### src/rtl/conv_output_packer_if.sv
// Packer data-plane bundle: accumulator input with backpressure, and the
// first-word-fall-through output stream toward the DDR write path.
interface conv_output_packer_if #(
  parameter int unsigned N_KERNEL   = 4,
  parameter int unsigned B_PIXEL    = 16,
  parameter int unsigned DATA_WIDTH = 64
);
  logic [2*B_PIXEL*N_KERNEL-1:0] acc_i;
  logic                          acc_valid;
  logic                          pipe_stall;
  logic [DATA_WIDTH-1:0]         dout;
  logic                          dout_valid;
  logic                          dout_ready;

  modport master (
    output acc_i, acc_valid, dout_ready,
    input  pipe_stall, dout, dout_valid
  );

  modport slave (
    input  acc_i, acc_valid, dout_ready,
    output pipe_stall, dout, dout_valid
  );
endinterface

### src/rtl/conv_output_packer.sv
// Requantizes N_KERNEL accumulator lanes (round, ReLU, saturate), packs them into
// one word and buffers it in an output FIFO that backpressures the conv pipe.
module conv_output_packer #(
  parameter int unsigned N_KERNEL   = 4,
  parameter int unsigned B_PIXEL    = 16,
  parameter int unsigned DATA_WIDTH = 64,
  parameter int unsigned FIFO_DEPTH = 16,
  parameter int unsigned B_CNT      = 20
) (
  input  logic                clk,
  input  logic                rst,
  input  logic                cfg_we,
  input  logic [31:0]         cfg,
  conv_output_packer_if.slave bus,
  output logic                busy,
  output logic                done,
  output logic                err_ovf
);
  localparam int unsigned AW    = $clog2(FIFO_DEPTH);
  localparam int unsigned CW    = AW + 1;
  localparam int unsigned OW    = AW + 2;
  localparam int unsigned B_ACC = 2 * B_PIXEL;
  localparam int unsigned B_R   = B_ACC + 1;
  localparam logic signed [B_R-1:0] SAT_MAX  = B_R'((1 << (B_PIXEL - 1)) - 1);
  localparam logic signed [B_R-1:0] SAT_MIN  = -SAT_MAX - B_R'(1);
  localparam logic [OW-1:0]         STALL_TH = OW'(FIFO_DEPTH - 3);

  typedef enum logic [1:0] {S_IDLE, S_RUN, S_DRAIN, S_DONE} state_t;
  state_t r_state, w_state_next;

  logic [4:0]       r_shift;
  logic             r_relu;
  logic [B_CNT-1:0] r_n_out, r_cnt, w_cnt_inc;
  logic             w_load, w_accept, w_cfg_unused;

  logic                  r_s1_valid, r_s2_valid;
  logic signed [B_R-1:0] r_s1 [N_KERNEL];
  logic signed [B_R-1:0] w_s1 [N_KERNEL];
  logic signed [B_R-1:0] w_sum [N_KERNEL];
  logic signed [B_R-1:0] w_rnd;
  logic [DATA_WIDTH-1:0] w_pack, r_s2_data;

  logic [DATA_WIDTH-1:0] r_mem [FIFO_DEPTH];
  logic [AW-1:0]         r_wr_ptr, r_rd_ptr, w_rd_next;
  logic [CW-1:0]         r_count, w_count_next;
  logic [DATA_WIDTH-1:0] r_dout, w_head;
  logic [OW-1:0]         w_occ;
  logic                  w_full, w_empty, w_push, w_pop, w_drop;
  logic                  r_stall, r_err_ovf;

  assign w_cfg_unused = ^cfg[31:6+B_CNT];
  assign w_load       = cfg_we && (r_state == S_IDLE || r_state == S_DONE);
  // The cnt != n_out term is the saturation: nothing past n_out is accepted.
  assign w_accept     = (r_state == S_RUN) && bus.acc_valid && (r_cnt != r_n_out);
  assign w_cnt_inc    = r_cnt + B_CNT'(1);

  always_ff @(posedge clk) begin
    if (rst) r_state <= S_IDLE;
    else     r_state <= w_state_next;
  end

  always_comb begin
    w_state_next = r_state;
    unique case (r_state)
      S_IDLE:  if (w_load) w_state_next = S_RUN;
      S_RUN:   if (r_n_out == '0 || (w_accept && w_cnt_inc == r_n_out)) w_state_next = S_DRAIN;
      S_DRAIN: if (!r_s1_valid && !r_s2_valid && w_empty) w_state_next = S_DONE;
      S_DONE:  if (w_load) w_state_next = S_RUN;
      default: w_state_next = S_IDLE;
    endcase
  end

  always_ff @(posedge clk) begin
    if (rst) begin
      r_shift <= '0;
      r_relu  <= 1'b0;
      r_n_out <= '0;
      r_cnt   <= '0;
    end else if (w_load) begin
      r_shift <= cfg[4:0];
      r_relu  <= cfg[5];
      r_n_out <= cfg[6 +: B_CNT];
      r_cnt   <= '0;
    end else if (w_accept) begin
      r_cnt <= w_cnt_inc;
    end
  end

  assign w_rnd = (r_shift == '0) ? '0 : (B_R'(1) << (r_shift - 5'd1));

  always_comb begin
    for (int unsigned k = 0; k < N_KERNEL; k++) begin
      w_sum[k] = B_R'(signed'(bus.acc_i[k*B_ACC +: B_ACC])) + w_rnd;
      w_s1[k]  = w_sum[k] >>> r_shift;
    end
  end

  always_comb begin
    w_pack = '0;
    for (int unsigned k = 0; k < N_KERNEL; k++) begin
      if (r_relu && r_s1[k][B_R-1])  w_pack[k*B_PIXEL +: B_PIXEL] = '0;
      else if (r_s1[k] > SAT_MAX)    w_pack[k*B_PIXEL +: B_PIXEL] = SAT_MAX[B_PIXEL-1:0];
      else if (r_s1[k] < SAT_MIN)    w_pack[k*B_PIXEL +: B_PIXEL] = SAT_MIN[B_PIXEL-1:0];
      else                           w_pack[k*B_PIXEL +: B_PIXEL] = r_s1[k][B_PIXEL-1:0];
    end
  end

  always_ff @(posedge clk) begin
    if (rst) begin
      r_s1_valid <= 1'b0;
      r_s2_valid <= 1'b0;
    end else begin
      r_s1_valid <= w_accept;
      r_s2_valid <= r_s1_valid;
    end
  end

  always_ff @(posedge clk) begin
    for (int unsigned k = 0; k < N_KERNEL; k++) r_s1[k] <= w_s1[k];
    r_s2_data <= w_pack;
  end

  assign w_empty   = (r_count == '0);
  assign w_full    = (r_count == CW'(FIFO_DEPTH));
  assign w_pop     = !w_empty && bus.dout_ready;
  assign w_push    = r_s2_valid && (!w_full || w_pop);
  assign w_drop    = r_s2_valid && w_full && !w_pop;
  assign w_rd_next = w_pop ? r_rd_ptr + AW'(1) : r_rd_ptr;
  // A word written this cycle becomes the head when the read pointer lands on it.
  assign w_head    = (w_push && w_rd_next == r_wr_ptr) ? r_s2_data : r_mem[w_rd_next];

  always_comb begin
    w_count_next = r_count;
    if (w_push && !w_pop)      w_count_next = r_count + CW'(1);
    else if (!w_push && w_pop) w_count_next = r_count - CW'(1);
  end

  assign w_occ = OW'(r_count) + OW'(r_s1_valid) + OW'(r_s2_valid);

  always_ff @(posedge clk) begin
    if (rst) begin
      r_wr_ptr  <= '0;
      r_rd_ptr  <= '0;
      r_count   <= '0;
      r_dout    <= '0;
      r_stall   <= 1'b0;
      r_err_ovf <= 1'b0;
    end else begin
      if (w_push) r_wr_ptr <= r_wr_ptr + AW'(1);
      r_rd_ptr <= w_rd_next;
      r_count  <= w_count_next;
      if (w_count_next != '0) r_dout <= w_head;
      r_stall  <= (w_occ >= STALL_TH);
      if (w_load)      r_err_ovf <= 1'b0;
      else if (w_drop) r_err_ovf <= 1'b1;
    end
  end

  always_ff @(posedge clk) begin
    if (w_push) r_mem[r_wr_ptr] <= r_s2_data;
  end

  assign bus.dout       = r_dout;
  assign bus.dout_valid = !w_empty;
  assign bus.pipe_stall = r_stall;
  assign busy           = (r_state == S_RUN) || (r_state == S_DRAIN);
  assign done           = (r_state == S_DONE);
  assign err_ovf        = r_err_ovf;
endmodule

### src/flat_wrapper.sv
// flat-port wrapper written by rule: the top's interface ports become plain ports
module conv_output_packer_flat 
#(
  parameter int unsigned N_KERNEL   = 4,
  parameter int unsigned B_PIXEL    = 16,
  parameter int unsigned DATA_WIDTH = 64,
  parameter int unsigned FIFO_DEPTH = 16,
  parameter int unsigned B_CNT      = 20
)
  (clk, rst, cfg_we, cfg, busy, done, err_ovf, bus_acc_i, bus_acc_valid, bus_dout_ready, bus_pipe_stall, bus_dout, bus_dout_valid);
  conv_output_packer_if #(.N_KERNEL(N_KERNEL), .B_PIXEL(B_PIXEL), .DATA_WIDTH(DATA_WIDTH)) bus_i ();
  input  logic clk;
  input  logic rst;
  input  logic cfg_we;
  input  logic [31:0] cfg;
  output logic busy;
  output logic done;
  output logic err_ovf;
  input wire logic [$bits(bus_i.acc_i)-1:0] bus_acc_i;
  input wire logic [$bits(bus_i.acc_valid)-1:0] bus_acc_valid;
  input wire logic [$bits(bus_i.dout_ready)-1:0] bus_dout_ready;
  output wire logic [$bits(bus_i.pipe_stall)-1:0] bus_pipe_stall;
  output wire logic [$bits(bus_i.dout)-1:0] bus_dout;
  output wire logic [$bits(bus_i.dout_valid)-1:0] bus_dout_valid;
  assign bus_i.acc_i = bus_acc_i;
  assign bus_i.acc_valid = bus_acc_valid;
  assign bus_i.dout_ready = bus_dout_ready;
  assign bus_pipe_stall = bus_i.pipe_stall;
  assign bus_dout = bus_i.dout;
  assign bus_dout_valid = bus_i.dout_valid;
  conv_output_packer #(.N_KERNEL(N_KERNEL), .B_PIXEL(B_PIXEL), .DATA_WIDTH(DATA_WIDTH), .FIFO_DEPTH(FIFO_DEPTH), .B_CNT(B_CNT)) u_core (.clk(clk), .rst(rst), .cfg_we(cfg_we), .cfg(cfg), .bus(bus_i), .busy(busy), .done(done), .err_ovf(err_ovf));
endmodule
### config.mk
export PLATFORM = ihp-sg13g2
export DESIGN_NAME = conv_output_packer_flat
export DESIGN_NICKNAME = d
export VERILOG_FILES = /design/src/rtl/conv_output_packer_if.sv /design/src/rtl/conv_output_packer.sv /design/src/flat_wrapper.sv
export SDC_FILE = /design/constraint.sdc
export NUM_CORES = 2
export LEC_CHECK = 0
export ABC_AREA = 1
export BUFFER_PORTS_ARGS = -buffer_cell sg13g2_buf_2
export CAP_MARGIN = 20
export CORE_MARGIN = 24
export CORE_UTILIZATION = 55
export DETAILED_ROUTE_END_ITERATION = 8
export PLACE_DENSITY = 0.72
export REMOVE_ABC_BUFFERS = 1
export SLEW_MARGIN = 20
export SYNTH_ARGS = -nofsm -noshare
export SYNTH_HDL_FRONTEND = slang
export SYNTH_SLANG_ARGS = --single-unit
### constraint.sdc
create_clock -name clk -period 4.7 [get_ports clk]
set_input_delay 0.47 -clock clk [delete_from_list [all_inputs] [get_ports clk]]
set_output_delay 0.47 -clock clk [all_outputs]
set_load 0.05 [all_outputs]
=== After elaboration in Yosys (flattened, before gate mapping) ===
Memory sizes are Yosys's and may differ from the RTL's. A register that Yosys moved wholly into a read port is not among the register bits.
Cells that the tools add are included.

* Flip-flop bits (word level): 129
* Latch bits: 0
* Output and inout port bits: 69
* Logic and storage cells: 113
* Memories kept: 2
* Bits in read-only memories: 0
* Bits of input ports: 165
* Memory bits (writable): 1,156

{| class="wikitable"
|+ Memories
! name !! depth !! bits a word !! rd ports !! clocked after Yosys merged registers in !! write ports !! RTL line !! RTL
|-
| u_core.r_mem || 16 || 64 || 1 || 1 || 1 || conv_output_packer.sv:43 || <nowiki>logic [DATA_WIDTH-1:0] r_mem [FIFO_DEPTH];</nowiki>
|-
| u_core.r_s1 || 4 || 33 || 4 || 0 || 4 || conv_output_packer.sv:37 || <nowiki>logic signed [B_R-1:0] r_s1 [N_KERNEL];</nowiki>
|}

* Divide/modulo/power cells: 0
* Shift-type cells: 5
* Equality and inequality tests: 9
* Add/sub/neg operators: 12
* Multipliers: 0
* Order comparisons: 9
* Bitwise gates (word level): 0
* Muxes and demuxes: 18
* Reductions and logical operators: 38

{| class="wikitable"
|+ Operator list
! operator !! count
|-
| $add A32 B33 Y33 || 4
|-
| $gt A33 B16 Y1 const B || 4
|-
| $lt A33 B16 Y1 const B || 4
|-
| $sshr A33 B5 Y33 || 4
|-
| $mux W16 || 4
|-
| $mux W15 || 4
|-
| $mux W33 || 1
|-
| $shl A1 B5 Y33 const A || 1
|-
| $add A20 B1 Y20 const B || 1
|-
| $eq A20 B20 Y1 || 1
|-
| $logic_not A20 Y1 || 1
|-
| $ne A20 B20 Y1 || 1
|-
| $logic_and A1 B1 Y1 || 16
|-
| $reduce_or A2 Y1 || 6
|-
| $logic_not A5 Y1 || 2
|-
| $mux W5 || 2
|-
| $sub A5 B1 Y5 const B || 2
|-
| $add A4 B1 Y4 const B || 2
|-
| $add A5 B1 Y6 || 1
|-
| $add A6 B1 Y6 || 1
|-
| $ge A6 B4 Y1 const B || 1
|-
| $logic_not A1 Y1 || 6
|-
| $mux W2 || 3
|-
| $ne A2 B1 Y1 const B || 3
|-
| other kinds (11) || 16
|}

=== Depth between registers and ports, before layout ===
* Word-level depth: 10
* Mapped depth: 51
* Depth with buffers taken out: 48

=== Worst setup path after synthesis ===
Ideal clock, no wire load.

* Kind: reg2reg
* From: register u_core.r_shift[0]
* To: memory u_core.r_s1[2][21] (netlist name)
* Cell stages (with the launch flop): 47
* Data arrival time: 3.441 ns
* Data required time: 4.576 ns
* Setup slack: 1.135 ns
* Period minus slack after synthesis: 3.565 ns
* Cell sequence: dfrbpq_1 buf_16 nor2_2 buf_8 nand4_1 buf_4 nand2_2 buf_16 nand3_1 o21ai_1 nand2_2 nand2_2 nand2_2 nand2_2 nand2_2 nand2_2 nand2_2 nand2_2 [... 11 more ...] nand2_2 nand3_1 nand2_2 nand3_1 nand2_2 nand3_1 nand2_2 nand4_1 nand2_2 nand4_1 nand3_1 nand3_1 nand3_1 nand3_1 nand3_1 nand2_2 nand2_2 nand2_2

{| class="wikitable"
|+ RTL lines
! element !! RTL line !! RTL
|-
| start: declaration || conv_output_packer.sv:31 || <nowiki>logic [4:0] r_shift;</nowiki>
|-
| start signal: assignment || conv_output_packer.sv:80 || <nowiki>r_shift <= cfg[4:0];</nowiki>
|-
| end: declaration || conv_output_packer.sv:37 ||
|}

==> metrics.md <==
| Metric | Value |
|---|---|
| Worst hold slack | 0.199 ns |
| Most frequent cells in the layout | nand2_1 (1648), o21ai_1 (1621), tiehi (1345) |
| H-Tree Depth | 5 |
| DR vias/cell | approximately 6.0 |
| Number of global-route vias before repair | between 60000 and 70000 |
| Commonest non-fill, non-tap cell in the layout | nand2_1 |
| Count of final hold-check violations | 0 |
| Placer Congestion | roughly 0.58 |
| Layout Nets | 11678 |
| CTS buffer count | around 220 |
| Worst EP required | 5.00 ns |
| Reg power frac | 46.9% |
| Synth top area share | 48.4% |
| Clock transition at path regs | around 0.020 ns |
| Switching power of the nets | 10.3 mW |
| Status | finished, violations left |
| Slowest stage delay, CP | 0.24 ns |
| Crit path DAT | between 4 and 5 ns |
| Setup tns final | 0 ns |
| P&R area growth vs syn | 16.1% |
| Comb pwr share | 25.0% |
| FMAX | ~230 MHz |
| Final cell count without fillers | 11522 |
| Syn_area_per_cell | 14.4 um2 |
| WL final | just over 300 mm |
| Area leader, netlist | dfrbpq_1 |
| Final WS setup | 0.364 ns |
| Pint | 27.3 mW |
| Slew margin rel. | ~77% |
| IR drop worst, VDD | 0.00857 V |
| Leakage | 6330 nW |
| Cells taking the most area after synthesis | dfrbpq_1 (48%), o21ai_1 (11%), nand2_1 (8.8%), nand3_1 (6.4%), a21oi_1 (4.7%) |
| Final setup viols | 0 |
| Max-cap violations | 0 |
| Element type at the critical path end | flop |
| Initial antenna violation count | 2 |
| CTS tree | built |
| Total gr overflow | 0 |
| Syn. warnings | 1 |
| Worst reg-to-reg setup slack | roughly 0.36 ns |
| Period utilization | 92.2% |
| GRT Util Overall | 12.8% |
| Row cnt | ~130 |
| Placed cell count | 11289 |
| Crit start category | flop |
| Pins Over Slew Limit | 0 |
| Placed instance area | 148000 um2 |
| First-pass GRT wire length | 460 mm |
| CTS Buffer Depth | 4 |
| Main flop type after synthesis | dfrbpq_1 |
| CP most frequent cell | nand2_1 |
| Die area | 298000 um2 |
| CP Max Fanout | 8 |
| CP startpoint | u_core.r_shift[0] |
| Final instance area | 158000 um2 |
| Switch share | 27.3% |
| Placement Setup Slack | 0.354 ns |
| HP Start | cfg[8] |
| Clk network pwr share | about 28% |
| Vias | 68917 |
| Number of synthesized register bits | 1345 |
| Drt initial violations | 4548 |
| CTS root buf | buf_16 |
| Die height | 546 um |
| Seq/Total Area, Yosys | 48.4% |
| R2r startpoint | u_core.r_shift[0] |
| First-pass iteration count of the detailed router | 5 |
| Number of port buffers | 227 |
| DRC Markers | 0 |
| Worst skew pair latency | 0.44 ns |
| Layout Utilization | approximately 64% |
| Worst-Margin Slew | ~0.57 ns |
| Initial Util | between 50% and 60% |
| Failing checks | fanout limit |
| Largest net degree at the start of global routing | 17 |
| Antenna viol nets, final | 0 |
| Min-delay worst type | primary input to flop |
| Post-layout min period | 4.34 ns |
| ANT cells | 0 |
| Routed wire per std cell | between 20 and 30 um |
| Library cells used by synthesis | 41 |
| Pins over their fanout limit | 1 |
| DP HPWL | 237 mm |
| # IOs | 234 |
| CTS sink cnt | 1345 |
| Crit path max-delay cell type | dfrbpq_2 |
| Mapped Area | 136000 um2 |
| Synth Instances | around 9400 |
| Num tapcells | 0 |
| Die Width | 546 um |
| Total power | ~38 mW |
| Core area | approximately 250000 um2 |
| PD cells | 238 nW/um2 |
| Critical setup path kind | flop to flop |
| Share of cells above drive strength 1 | 6.00% |
| Skew final | between 0.02 and 0.025 ns |
==> layout make-up <==
cell class                 instances  area, um2
fill                           12787      88100
tie                             1345       9760
timing repair buffer            1288       9800
clock buffer                     228      10300
clock inverter                     1       5.44
multi-input combinational       6662      58700
inverter                         653       3660
sequential                      1345      65900
==> state kept, by name, indices dropped and copies added, names as in the netlist, 2 cells and up <==
register          cells
u_core.r_state        2
u_core.r_count        5
u_core.r_s1         128
u_core.r_n_out       20
u_core.bus.dout      64
u_core.r_mem       1024
u_core.r_wr_ptr       4
u_core.r_rd_ptr       4
u_core.r_cnt         20
u_core.r_shift        5
u_core.r_s2_data     64
==> worst max-delay path, delay by kind of cell (launching register included) <==
kind,cells,cell delay (ns)
compound gates,1,0.09
xor+xnor,2,0.23
buf+inv,3,0.38
flops,1,0.24
simple gates,42,3.23
==> power by group through the flow <==
stage / Combinational (mW) / Clock, mW / Sequential (mW)
3_5_place_dp: 9.25 / 0 / 17.7
4_1_cts: 9.32 / 10.6 / 17.6
6_report: 9.41 / 10.6 / 17.6
5_1_grt: 10.5 / 11.0 / 17.7
2_1_floorplan: 7.96 / 0 / 18.0
3_3_place_gp: 9.11 / 0 / 17.7
==> layer usage <==
metal   wire length [um]  track usage, %  share of wire [%]  vias to the layer above
Metal5               245               0              0.081                        -
Metal4             16400           0.447                5.4                       32
Metal3            137000            21.0                 45                     2213
Metal2            150000            30.6                 49                    31693
Metal1                 -               -                  -                    34979
==> synth_stat cells, drive strengths merged, types with 2 or more instances <==
master	n
and3	5
xnor2	75
inv	653
a21o	135
mux2	10
o21ai	1621
or2	2
nor2b	114
buf	774
nand3b	6
nand4	30
nor4	27
a22oi	12
a21oi	717
dfrbpq	1345
xor2	50
nand2	1812
nand3	965
nor2	394
and2	45
nor3	47
nand2b	585
a221oi	9
==> logic make-up (layout without fill, tap and decap cells) <==
| kind of cell | Yosys count | count (layout) | share of synthesized area (%) |
|---|---|---|---|
| xor gates and xnor gates | 125 | 125 | 1.33 |
| muxes | 10 | 10 | 0.135 |
| and+or+nand+nor | 4033 | 4033 | 24.5 |
| DFF | 1345 | 1345 | 48.4 |
| other | 1 | 1345 | 0.00533 |
| AOI/OAI and AO/OA | 2494 | 2494 | 17.1 |
| buffers and inverters | 1428 | 2170 | 8.56 |
==> repair_timing <==
action	in CTS	in global routing
setup buffers	0	4
resized for setup	0	10
hold buffers	0	0
endpoints found under the setup margin	0	123
==> worst paths after layout <==
check                                            end  cells past startpoint
worst max-delay path               u_core.r_s1[0][9]                     48
worst min-delay path               u_core.r_n_out[2]                      3
worst max register to register     u_core.r_s1[0][9]                     48
worst min register to register  u_core.r_s2_data[12]                      2
Power figures use the tool's default switching activity.
